===== src/rtl/ddfs_voice_mixer.sv =====
// ddfs_voice_mixer: round-robin gain/mute mixer of NV voice samples into one saturated 16-bit stream
module ddfs_voice_mixer #(
  parameter int NV = 8,
  parameter int GW = 8
) (
  input  logic               clk,
  input  logic               reset,
  input  logic               cs,
  input  logic               read,
  input  logic               write,
  input  logic [4:0]         addr,
  input  logic [31:0]        wr_data,
  output logic [31:0]        rd_data,
  input  logic [NV*16-1:0]   pcm_in,
  output logic [15:0]        pcm_out,
  output logic               pcm_valid,
  output logic               clip
);
  localparam int VW = $clog2(NV);
  localparam int PW = GW + 10;
  localparam int RW = GW + 17;
  localparam int AW = PW + VW;
  localparam logic [4:0] NVA = 5'(NV);
  logic [VW-1:0] vi;
  logic [GW-1:0] gain [NV];
  logic [NV-1:0] mute;
  logic [1:0] shift;
  logic [15:0] clipcnt;
  logic signed [15:0] s1_smp;
  logic [GW-1:0] s1_g;
  logic s1_last;
  logic signed [PW-1:0] s2_p;
  logic s2_last;
  logic signed [AW-1:0] acc, sum, m;
  logic signed [RW-1:0] prod;
  logic clip_n;
  logic [15:0] sat;
  logic wr;
  logic unused_ok;
  assign wr = cs & write;
  assign unused_ok = ^{read, wr_data};
  always_comb begin
    prod = RW'(s1_smp) * RW'($signed({1'b0, s1_g}));
    sum = acc + {{VW{s2_p[PW-1]}}, s2_p};
    m = sum >>> shift;
    clip_n = m[AW-1:15] != {(AW-15){m[15]}};
    sat = clip_n ? {m[AW-1], {15{~m[AW-1]}}} : m[15:0];
    rd_data = addr < NVA ? 32'(gain[addr[VW-1:0]]) :
              addr == 5'd8 ? 32'(mute) :
              addr == 5'd9 ? 32'(shift) :
              addr == 5'd10 ? {16'h0, pcm_out} :
              addr == 5'd11 ? {16'h0, clipcnt} : 32'h0;
  end
  always_ff @(posedge clk or posedge reset) begin
    if (reset) begin
      for (int i = 0; i < NV; i++) gain[i] <= {1'b1, {(GW-1){1'b0}}};
      mute <= '0;
      shift <= 2'd3;
      clipcnt <= '0;
    end else begin
      if (wr && addr < NVA) gain[addr[VW-1:0]] <= wr_data[GW-1:0];
      if (wr && addr == 5'd8) mute <= wr_data[NV-1:0];
      if (wr && addr == 5'd9) shift <= wr_data[1:0];
      // a clear on the same edge as a clipping frame wins over the increment
      if (wr && addr == 5'd11) clipcnt <= '0;
      else if (s2_last && clip_n && clipcnt != 16'hFFFF) clipcnt <= clipcnt + 1'b1;
    end
  end
  always_ff @(posedge clk or posedge reset) begin
    if (reset) begin
      vi <= '0;
      s1_smp <= '0;
      s1_g <= '0;
      s1_last <= 1'b0;
      s2_p <= '0;
      s2_last <= 1'b0;
      acc <= '0;
      pcm_out <= '0;
      pcm_valid <= 1'b0;
      clip <= 1'b0;
    end else begin
      vi <= vi + 1'b1;
      s1_smp <= mute[vi] ? '0 : pcm_in[{vi, 4'b0} +: 16];
      s1_g <= gain[vi];
      s1_last <= &vi;
      s2_p <= PW'(prod >>> 7);
      s2_last <= s1_last;
      acc <= s2_last ? '0 : sum;
      pcm_valid <= s2_last;
      if (s2_last) begin
        pcm_out <= sat;
        clip <= clip_n;
      end
    end
  end
endmodule


===== config.mk =====
export PLATFORM = ihp-sg13g2
export DESIGN_NAME = ddfs_voice_mixer
export DESIGN_NICKNAME = d
export VERILOG_FILES = /design/src/rtl/ddfs_voice_mixer.sv
export SDC_FILE = /design/constraint.sdc
export NUM_CORES = 1
export LEC_CHECK = 0
export BUFFER_PORTS_ARGS = -buffer_cell sg13g2_buf_4
export CAP_MARGIN = 20
export CORE_MARGIN = 25
export CORE_UTILIZATION = 25
export CTS_BUF_LIST = sg13g2_buf_8
export DETAILED_ROUTE_END_ITERATION = 8
export MAX_ROUTING_LAYER = Metal4
export PLACE_DENSITY_LB_ADDON = 0.05
export SKIP_CTS_REPAIR_TIMING = 1
export SYNTH_ARGS = -nofsm -noshare
export SYNTH_HDL_FRONTEND = slang
export SYNTH_SLANG_ARGS = --single-unit

===== constraint.sdc =====
create_clock -name clk -period 4.4 [get_ports clk]
set_input_delay 0.88 -clock clk [delete_from_list [all_inputs] [get_ports clk]]
set_output_delay 0.88 -clock clk [all_outputs]
set_load 0.01 [all_outputs]

==> qor.yml, run 1 <==
synth:
  syn_inst: 2155
  post_synth_num_cell_types: 38
  seq_area_frac_synth: 0.282
  ys_ff_latch: 175
  synthTopCellsByArea: "sg13g2_dfrbpq_1 28%, sg13g2_mux4_1 8.7%, sg13g2_xnor2_1 8.0%"
  ys.warnings.count: 1
  commonest_cells_post_synth: "247 x sg13g2_nand2_1, 196 x sg13g2_buf_1, 189 x sg13g2_nor2_1, 178 x sg13g2_o21ai_1, 175 x sg13g2_dfrbpq_1"
  synth_top_area_cell: "sg13g2_dfrbpq_1"
  synthesized_area_per_cell_um2: 14.1
  synth_ff_type: "sg13g2_dfrbpq_1"
  mappedNetlistArea_mm2: 0.0304
  synth_most_common_cell: "sg13g2_nand2_1"
  synth.top_cell.area_share: 0.282
floorplan:
  core_area_mm2: 0.120
  design.die.area_mm2: 0.159
  num_rows: 91
  die_width_um: 399
  dieHeight_um: 399
  floorplan.initialDensity: 0.254
  top_level_ports: 220
  well_tap_count: 0
final_layout:
  area_growth_pct: 9.23
  drive_gt1_frac: 0.108
  fin_util: 0.277
  final_net_count: 2475
  antenna_cells: 0
critical_path:
  path_cells: "a22oi_1, or3_1, nand3_1, a221oi_1, o21ai_1, a21oi_2, a22oi_1, o21ai_1, nand3_1, a221oi_1, o21ai_1, o21ai_1, xnor2_1, nor2_1, a221oi_1, nand2_2, buf_1, or3_1, a21oi_2"
  worstReg2RegEnd: "clipcnt[3]"
  worst_setup_path_start_kind: "flip-flop"
  crit_top_cell: "sg13g2_o21ai_1"
  crit-reg2reg-launch: "s2_p[0]"
  endpoint_kind: "flip-flop"
  r2r.worst_path.cells: 19
  reg2reg_slack_ns: 0.59
  critical_path_arrival_ns: 4.00
  crit_fanout: 8
  worst_path_dominant_cell_family: "compound AO/OA/AOI/OAI gates"
  critical_path.n_buffers_inverters: 1
  crit_required_ns: 4.60
  critPathKind: "flip-flop to flip-flop"
  critical_path.max_stage_delay_ns: 0.30
  crit_path_top_delay_cell: "sg13g2_xnor2_1"
global_routing:
  gr-usage-all-layers: 0.0875
  grt_pass1_wl_um: 117000
  grt_start_max_net_pins: 17
  vias_in_the_first_global_route: 15900
  globalRouteOverflowTotal: 0
  grt_antenna_before_repair: 0
placement:
  dp_hpwl_um: 64700
  pre_cts_ws_ns: 0.445
  placer_congestion: 0.773
  number_of_buffers_added_on_ports: 178
cts:
  tritoncts_sink_count: 175
  tritoncts: "built"
  cts_buffers: 49
  ctsHtreeMaxLevel: 5
  clk_root_buffer_cell: "sg13g2_buf_8"
  path_clk_slew_ns: 0.03
  worstSkewPairLatency_ns: 0.32
  clk_path_buf_depth: 3
route:
  routed-wl-metal4_um: 838
  via_per_inst: 6.38
  drt_wl_total_um: 77900
  metal3_wirelength_um: 38800
  antenna_violating_nets_post_route: 0
  dr.pass1.iters: 4
  per_cell_routed_wire_length_um: 33.6
  first_iter_violations: 659
  detail_route.drc_violations: 0
  dr_total_vias: 14800
  wl_metal2_um: 38200
sta:
  fin_crit_ns: 3.81
  max_slew_violation_count: 0
  setup_total_negative_slack_ns: 0
  whs_ns: 0.202
  final.setup_skew_ns: 0.0108
  timing_limited_maximum_frequency_ghz: 0.263
  rsz0062_at_grt: "false"
  final_min_period_over_clock_period: 0.866
  finalSetupViolations: 0
  timing.slew.headroom: 0.704
  final-hold-violation-count: 0
  fanout_violations: 1
  worstMarginPinSlew_ns: 0.743
  worst_slack_ns: 0.592
flow_run:
  max-cap-violations: 0
power:
  switching_share: 0.359
  part_of_the_total_power_dissipated_in_sequential_elements: 0.386
  clock_power_share: 0.170
  internal_power_mw: 5.02
  static-leakage-power_nw: 5550
  switching_power_mw: 2.81
  post-layout-total-power_mw: 7.84
  combPwrFrac: 0.444
  powerDensity_mw_per_mm2: 236
  ir_drop_mv: 4.74
min_path:
  worst_hold_path_type: "flip-flop to flip-flop"
  min_path_cells: 0
  min-delay-start: "s1_last"
  min_delay_worst_endpoint: "s2_last"
outcome:
  violations_in_the_final_reports: "max-fanout violations"
  result_of_the_run: "finished with violations"
layer usage:
layer | share of wire | global-route usage
Metal2 | 0.49 | 0.140
Metal3 | 0.50 | 0.115
Metal4 | 0.011 | 0.000288
Metal5 | 0 | -
cell usage in the layout (no fill, tap or decap), types with 49 or more instances in the layout:
| cell type | Yosys | layout |
|---|---|---|
| sg13g2_a22oi_1 | 52 | 52 |
| sg13g2_mux4_1 | 69 | 69 |
| sg13g2_buf_1 | 196 | 166 |
| sg13g2_a21oi_1 | 142 | 142 |
| sg13g2_and2_1 | 53 | 53 |
| sg13g2_inv_1 | 59 | 74 |
| sg13g2_xnor2_1 | 168 | 168 |
| sg13g2_buf_4 | 21 | 178 |
| sg13g2_nor2_1 | 189 | 189 |
| sg13g2_nand2b_1 | 75 | 75 |
| sg13g2_buf_8 | 12 | 49 |
| sg13g2_dfrbpq_1 | 175 | 175 |
| sg13g2_xor2_1 | 69 | 69 |
| sg13g2_o21ai_1 | 178 | 178 |
| sg13g2_mux2_1 | 99 | 99 |
| sg13g2_nand2_1 | 247 | 247 |
kinds of logic (layout without fill, tap and decap cells):
group           after synthesis  after routing  synth area share
xor+xnor                    237            237             0.113
compound gates              444            444             0.146
flops                       175            175             0.282
mux                         168            168             0.146
buf+inv                     328            476            0.0897
other cells                   1             16          0.000239
simple gates                802            802             0.223
worst max path at each step:
stage | from | slack [ns] | to | cells after the start
2_1_floorplan | reset | 0.34 | acc[0] | 1
3_3_place_gp | s1_g[1] | 0.49 | s2_p[15] | 17
3_5_place_dp | s1_g[1] | 0.45 | s2_p[15] | 17
4_1_cts | s1_g[1] | 0.42 | s2_p[15] | 17
5_1_grt | s1_g[4] | 0.09 | s2_p[15] | 19
6_report | s2_p[0] | 0.59 | clipcnt[3] | 19
state kept, by name, indices dropped and copies added (netlist names), 2 cells and up:
name,count
gain,64
acc,21
clipcnt,16
s1_g,8
shift,2
s1_smp,16
vi,3
mute,8
pcm_out,16
s2_p,17
layout make-up:
type | instances | area (um2)
Timing Repair Buffer | 351 | 3850
Sequential cell | 175 | 8570
Tie cell | 16 | 116
Multi-Input combinational cell | 1651 | 19100
Fill cell | 8223 | 86500
Clock inverter | 15 | 81.6
Inverter | 61 | 336
Clock buffer | 49 | 1160
power by group through the flow:
stage                     logic [mW]  clock network [mW]  registers [mW]
after floorplan                 2.93                   0            2.87
after global placement          3.50                   0            3.06
after detailed placement        3.52                   0            3.06
after CTS                       3.53                1.36            3.04
after global routing            3.94                1.44            3.09
final                           3.48                1.34            3.03
metrics by stage:
step / std cells / area [um2]
2_1_floorplan: 2170 / 30500
3_3_place_gp: 2253 / 32000
3_5_place_dp: 2253 / 32000
4_1_cts: 2317 / 33200
5_1_grt: 2318 / 33200
6_report: 2318 / 33200
No activity file was read; power rests on OpenSTA's default activity.
==> run 2, diff against run 1 <==
- CELL_PAD_IN_SITES_DETAIL_PLACEMENT: default -> 1
- CELL_PAD_IN_SITES_GLOBAL_PLACEMENT: default -> 1
==> run 2 against run 1 <==
  * The flow still finishes with violations (max-fanout violations)
  * Count of clock-buffer cells in the layout is the same
  * Hold slack improved by 0.0045 ns
  * Sequential cell count unchanged
  * Clock skew shrank 0.0050 ns
  * Cell count is 0.13% higher
  * Sequential share of layout area about the same
  * First-iteration DRC count down 9.4%
  * Via count rose by 0.36%
  * Combinational power rose by 2%
  * Cell area about the same
  * Total power up 1.0%
  * Largest power group unchanged
==> qor.yml, run 2 (synthesized netlist as in run 1, its figures left out) <==
flow_run:
  max-cap-violations: 0  # unchanged
global_routing:
  grt.metal2_usage: 0.149  # +0.00815
  grt.metal3_usage: 0.120  # +0.00475
  vias_in_the_first_global_route: 16700  # +4.7%
  globalRouteOverflowTotal: 0  # unchanged
  busiest_layer: "Metal2"
  grt_start_max_net_pins: 17  # unchanged
  globalRoutemetal4Util: 0.000262  # -0.0000262
  grt_pass1_wl_um: 123000  # +4.8%
  grt_antenna_before_repair: 0  # unchanged
  gr-usage-all-layers: 0.0919  # +0.00432
critical_path:
  path_cells: "a22oi_1, or3_1, nand3_1, a221oi_1, o21ai_1, a21oi_2, a22oi_1, o21ai_1, nand3_1, a221oi_1, buf_1, or2_1, buf_1, xnor2_1, a21oi_1, nor4_1, a221oi_1, nand2_2, buf_1, or3_1, a21oi_2"
  endpoint_kind: "flip-flop"
  crit-reg2reg-launch: "acc[1]"
  critPathKind: "flip-flop to flip-flop"
  crit_fanout: 8  # unchanged
  worst_setup_path_start_kind: "flip-flop"
  crit_path_top_delay_cell: "sg13g2_a221oi_1"
  critical_path.n_buffers_inverters: 3  # +2
  worst_path_dominant_cell_family: "compound AO/OA/AOI/OAI gates"
  reg2reg_slack_ns: 0.47  # -0.13 ns
  critical_path.max_stage_delay_ns: 0.31  # about the same
  crit_required_ns: 4.60  # about the same
  critical_path_arrival_ns: 4.13  # +0.13 ns
  critPathLaunch: "acc[1]"
floorplan:
  core_area_mm2: 0.120  # unchanged
  die_width_um: 399  # unchanged
  floorplan.initialDensity: 0.254  # unchanged
  design.die.area_mm2: 0.159  # unchanged
  num_rows: 91  # unchanged
  dieHeight_um: 399  # unchanged
  top_level_ports: 220  # unchanged
  well_tap_count: 0  # unchanged
sta:
  final_min_period_over_clock_period: 0.894  # +0.0287
  fanout_violations: 1  # unchanged
  whs_ns: 0.206  # +0.00446 ns
  fin_crit_ns: 3.93  # +0.126 ns
  worstMarginPinSlew_ns: 0.725  # -0.0185 ns
  rsz0062_at_grt: "false"
  final-hold-violation-count: 0  # unchanged
  timing.slew.headroom: 0.711  # +0.00737
  max_slew_violation_count: 0  # unchanged
  final.setup_skew_ns: 0.00588  # -0.00497 ns
  setup_total_negative_slack_ns: 0  # unchanged
  worst_slack_ns: 0.465  # -0.126 ns
  timing_limited_maximum_frequency_ghz: 0.254  # -3.2%
  finalSetupViolations: 0  # unchanged
power:
  post-layout-total-power_mw: 7.92  # +1.0%
  static-leakage-power_nw: 5380  # -3.1%
  switching_share: 0.364  # +0.00551
  combPwrFrac: 0.447  # +0.003
  switching_power_mw: 2.88  # +2.6%
  ir_drop_mv: 15.1  # +220%
  powerDensity_mw_per_mm2: 239  # +0.99%
  internal_power_mw: 5.03  # +0.17%
  clock_power_share: 0.169  # about the same
  part_of_the_total_power_dissipated_in_sequential_elements: 0.383  # -0.003
min_path:
  worst_hold_path_type: "flip-flop to flip-flop"
  min-delay-start: "s1_last"
final_layout:
  drive_gt1_frac: 0.106  # -0.00186
  number_of_cells_in_the_finished_layout_apart_from_fillers: 2321  # +0.13%
  register_containing_the_most_flip_flops_in_the_final_layout: "gain"
  largestRegisters: "gain: 64 flops, acc: 21 flops, s2_p: 17 flops"
  fin_util: 0.277  # about the same
  layout.cell_area.non_filler_mm2: 0.0332  # about the same
  final_net_count: 2478  # +0.12%
  largest_reg_flops: 64  # unchanged
  most-common-layout-cells: "247 x sg13g2_nand2_1, 189 x sg13g2_nor2_1, 178 x sg13g2_o21ai_1, 178 x sg13g2_buf_4, 175 x sg13g2_dfrbpq_1"
  area_growth_pct: 9.29  # about the same
  most_frequent_standard_cell_in_the_layout_excluding_fill_and_tap_cells: "sg13g2_nand2_1"
  antenna_cells: 0  # unchanged
cts:
  path_clk_slew_ns: 0.03  # about the same
  cts_buffers: 49  # unchanged
  worstSkewPairLatency_ns: 0.33  # about the same
  tritoncts_sink_count: 175  # unchanged
  tritoncts: "built"
  clk_root_buffer_cell: "sg13g2_buf_8"
  clk_path_buf_depth: 3  # unchanged
  ctsHtreeMaxLevel: 5  # unchanged
route:
  first_iter_violations: 597  # -9.4%
  per_cell_routed_wire_length_um: 35.4  # +5.3%
  metal3_wirelength_um: 40400  # +4.2%
  via_per_inst: 6.40  # +0.23%
  dr.pass1.iters: 4  # unchanged
  wl_metal2_um: 41300  # +8.0%
  drt_wl_total_um: 82100  # +5.4%
  routed-wl-metal4_um: 359  # -57%
  dr_total_vias: 14900  # +0.36%
  antenna_violating_nets_post_route: 0  # unchanged
  detail_route.drc_violations: 0  # unchanged
placement:
  number_of_buffers_added_on_ports: 178  # unchanged
  dpl.cell_count: 2253  # unchanged
  placer_congestion: 0.769  # -0.50%
  pre_cts_ws_ns: 0.395  # -0.0503 ns
  dp_hpwl_um: 67800  # +4.7%
  dpl_cell_area_mm2: 0.0319  # about the same
outcome:
  violations_in_the_final_reports: "max-fanout violations"
  result_of_the_run: "finished with violations"
==> run 2: changes by cell type in the layout (fill, tap and decap cells not counted), sizes merged <==
cell  delta
buf      +3
==> run 2: worst paths after layout <==
path                       depth (start not counted)          to
hold reg to reg                                    0     s2_last
setup / recovery                                  21  clipcnt[1]
min in group asynchronous                          2     s1_g[2]
hold / removal                                     0     s2_last
setup reg to reg                                  21  clipcnt[1]
max in group asynchronous                          5     mute[3]
==> run 2: metal layers <==
| layer | part of all wire | vias up |
|---|---|---|
| Metal4 | 0.0044 | 0 |
| Metal2 | 0.50 | 6985 |
| Metal3 | 0.49 | 61 |
| Metal5 | 0 | - |
| Metal1 | - | 7807 |
==> run 2: cell type report <==
cell class | instances | area [um2]
Tie cell | 16 | 116
Multi-Input combinational cell | 1651 | 19100
Fill cell | 8809 | 86500
Sequential cell | 175 | 8570
Inverter | 61 | 336
Timing Repair Buffer | 354 | 3860
Clock buffer | 49 | 1160
Clock inverter | 15 | 81.6
==> run 2: power groups by stage <==
stage / Clock (mW) / Sequential, mW / Combinational (mW)
3_5_place_dp: 0 / 3.07 / 3.59
6_report: 1.34 / 3.04 / 3.55
4_1_cts: 1.38 / 3.06 / 3.62
2_1_floorplan: 0 / 2.87 / 2.93
3_3_place_gp: 0 / 3.07 / 3.56
5_1_grt: 1.45 / 3.10 / 4.01
==> run 3, diff against run 2 <==
- clock period: 4.4 -> 3.51 ns (I/O delays scaled with it)
==> run 3 against run 2 <==
  * The flow still finishes with violations (max-fanout violations)
  * Fmax is 22% higher
  * Count of clock-buffer cells in the layout unchanged
  * Die area is the same
  * Worst setup slack worse by 0.19 ns
  * Sequential cell count unchanged
  * Sequential share of layout area shrank 1.3 points
  * Cell count rose by 8.1%
  * Critical path depth is 5 higher
  * Wire length up 2.2%
  * Total power rose by 30%
  * Clock skew rose by 0.0053 ns
  * Via count rose by 3.6%
==> qor.yml, run 3 (synthesized netlist as in run 1, its figures left out) <==
sta:
  setup_total_negative_slack_ns: 0  # unchanged
  rsz0062_at_grt: "true"
  worst_slack_ns: 0.274  # -0.191 ns
  final.setup_skew_ns: 0.0111  # +0.00525 ns
  whs_ns: 0.220  # +0.0138 ns
  max_slew_violation_count: 0  # unchanged
  final-hold-violation-count: 0  # unchanged
  finalSetupViolations: 0  # unchanged
  fanout_violations: 1  # unchanged
  fin_crit_ns: 3.24  # -0.699 ns
  final_min_period_over_clock_period: 0.922  # +0.0276
  timing_limited_maximum_frequency_ghz: 0.309  # +22%
  timing.slew.headroom: 0.699  # -0.0120
  worstMarginPinSlew_ns: 0.755  # +0.0301 ns
floorplan:
  top_level_ports: 220  # unchanged
  die_width_um: 399  # unchanged
  well_tap_count: 0  # unchanged
  core_area_mm2: 0.120  # unchanged
  design.die.area_mm2: 0.159  # unchanged
  floorplan.initialDensity: 0.254  # unchanged
  dieHeight_um: 399  # unchanged
  num_rows: 91  # unchanged
min_path:
  min_path_cells: 0  # unchanged
  worst_hold_path_type: "flip-flop to flip-flop"
final_layout:
  largestRegisters: "gain: 64 flops, acc: 21 flops, s2_p: 17 flops"
  drive_gt1_frac: 0.135  # +0.0283
  largest_reg_flops: 64  # unchanged
  number_of_cells_in_the_finished_layout_apart_from_fillers: 2508  # +8.1%
  most-common-layout-cells: "291 x sg13g2_buf_1, 245 x sg13g2_nand2_1, 189 x sg13g2_buf_4"
  most_frequent_standard_cell_in_the_layout_excluding_fill_and_tap_cells: "sg13g2_buf_1"
  area_growth_pct: 15.2
  filler_cells: 8854  # +0.51%
  layout.cell_area.non_filler_mm2: 0.0350  # +5.4%
  register_area_mm2: 0.00860  # +0.28%
  final_net_count: 2665  # +7.5%
  multi_input_comb_area_mm2: 0.0191  # +0.15%
  antenna_cells: 0  # unchanged
  register_containing_the_most_flip_flops_in_the_final_layout: "gain"
route:
  first_iter_violations: 570  # -4.5%
  dr.pass1.iters: 4  # unchanged
  dr_total_vias: 15400  # +3.6%
  antenna_violating_nets_post_route: 0  # unchanged
  per_cell_routed_wire_length_um: 33.5  # -5.4%
  drt_wl_total_um: 83900  # +2.2%
  via_per_inst: 6.14  # -4.1%
  detail_route.drc_violations: 0  # unchanged
cts:
  cts_buffers: 49  # unchanged
  tritoncts_sink_count: 175  # unchanged
  worstSkewPairLatency_ns: 0.33  # about the same
  clk_root_buffer_cell: "sg13g2_buf_8"
  tritoncts: "built"
  ctsHtreeMaxLevel: 5  # unchanged
  path_clk_slew_ns: 0.03  # about the same
  clk_path_buf_depth: 3  # unchanged
global_routing:
  grt_start_max_net_pins: 17  # unchanged
  grt_antenna_before_repair: 0  # unchanged
  grt_pass1_wl_um: 125000  # +2.3%
  vias_in_the_first_global_route: 17100  # +2.4%
  gr-usage-all-layers: 0.0936  # +0.00172
  globalRouteOverflowTotal: 0  # unchanged
critical_path:
  r2r.worst_path.cells: 26  # +24%
  crit_required_ns: 3.70  # -0.90 ns
  worstSetupPathDepth: 26  # +24%
  crit_fanout: 7  # -1
  critical_path.n_buffers_inverters: 9  # +6
  critPathKind: "flip-flop to flip-flop"
  worst_path_dominant_cell_family: "buffers and inverters"
  crit_path_top_delay_cell: "sg13g2_dfrbpq_2"
  critical_path.max_stage_delay_ns: 0.26  # -0.05 ns
  critical_path_arrival_ns: 3.43  # -0.70 ns
  endpoint_kind: "flip-flop"
  worst_setup_path_start_kind: "flip-flop"
power:
  static-leakage-power_nw: 5250  # -2.3%
  ir_drop_mv: 5.23  # -65%
  powerDensity_mw_per_mm2: 295  # +24%
placement:
  dpl_cell_area_mm2: 0.0332  # +4.0%
  dpl.cell_count: 2392  # +6.2%
  number_of_buffers_added_on_ports: 178  # unchanged
  dp_hpwl_um: 69200  # +2.1%
  placer_congestion: 0.764  # -0.59%
  pre_cts_ws_ns: -0.0577  # -0.452 ns
outcome:
  result_of_the_run: "finished with violations"
  violations_in_the_final_reports: "max-fanout violations"
flow_run:
  max-cap-violations: 0  # unchanged
==> run 3: path summary, 6_finish.rpt <==
| path | from | end | slack, ns |
|---|---|---|---|
| max | s1_g[4] | s2_p[12] | 0.27 |
| min in group asynchronous | reset | shift[0] | 0.80 |
| max in group asynchronous | reset | gain[22] | 1.89 |
| min reg2reg | s1_last | s2_last | 0.22 |
| max reg2reg | s1_g[4] | s2_p[12] | 0.27 |
| min | s1_last | s2_last | 0.22 |
==> run 3: through the flow <==
step | power [mW] | util
global placement | 8.54 | 0.278
floorplan | 7.25 | -
CTS | 10.3 | 0.288
global route | 11.2 | 0.293
detailed placement | 8.60 | 0.278
finish | 10.3 | 0.293
==> run 3: power breakdown <==
part	internal, mW	switching, mW	total [mW]
registers	3.41	0.396	3.80
clock network	1.04	0.659	1.70
logic	2.16	2.67	4.83
total	6.60	3.73	10.3
==> run 3: worst reg2reg max path, stage delays in order (launching register included) <==
cell	delay, ns
sg13g2_dfrbpq_2	0.26
sg13g2_buf_1	0.12
sg13g2_nand4_1	0.12
sg13g2_o21ai_1	0.09
sg13g2_buf_2	0.13
sg13g2_xnor2_1	0.10
sg13g2_xnor2_1	0.11
sg13g2_xnor2_1	0.14
sg13g2_buf_1	0.11
sg13g2_xor2_1	0.13
sg13g2_a221oi_1	0.06
sg13g2_buf_2	0.11
sg13g2_o21ai_1	0.12
sg13g2_a221oi_1	0.10
sg13g2_buf_2	0.14
sg13g2_o21ai_1	0.10
sg13g2_nand4_1	0.13
sg13g2_buf_4	0.11
sg13g2_a21o_1	0.12
sg13g2_nand3_1	0.05
sg13g2_buf_4	0.11
sg13g2_a221oi_1	0.09
sg13g2_buf_2	0.11
sg13g2_buf_1	0.07
sg13g2_or3_1	0.16
sg13g2_nor4_2	0.11
sg13g2_xnor2_1	0.12
==> run 3: per-layer routing <==
metal   track usage  up-vias  wire (um)  part of all wire
Metal1            -     8190          -                 -
Metal2        0.151     7124      42200              0.50
Metal3        0.123       77      41200              0.49
Metal4            0        0        454            0.0054
Metal5            -        -          0                 0
==> run 3: area by class of cell <==
class | instances | area share
Clock inverter | 15 | 0.00233
Tie cell | 16 | 0.00332
Clock buffer | 49 | 0.0330
Multi-Input combinational cell | 1651 | 0.546
Inverter | 61 | 0.00964
Timing Repair Buffer | 541 | 0.160
Sequential cell | 175 | 0.245
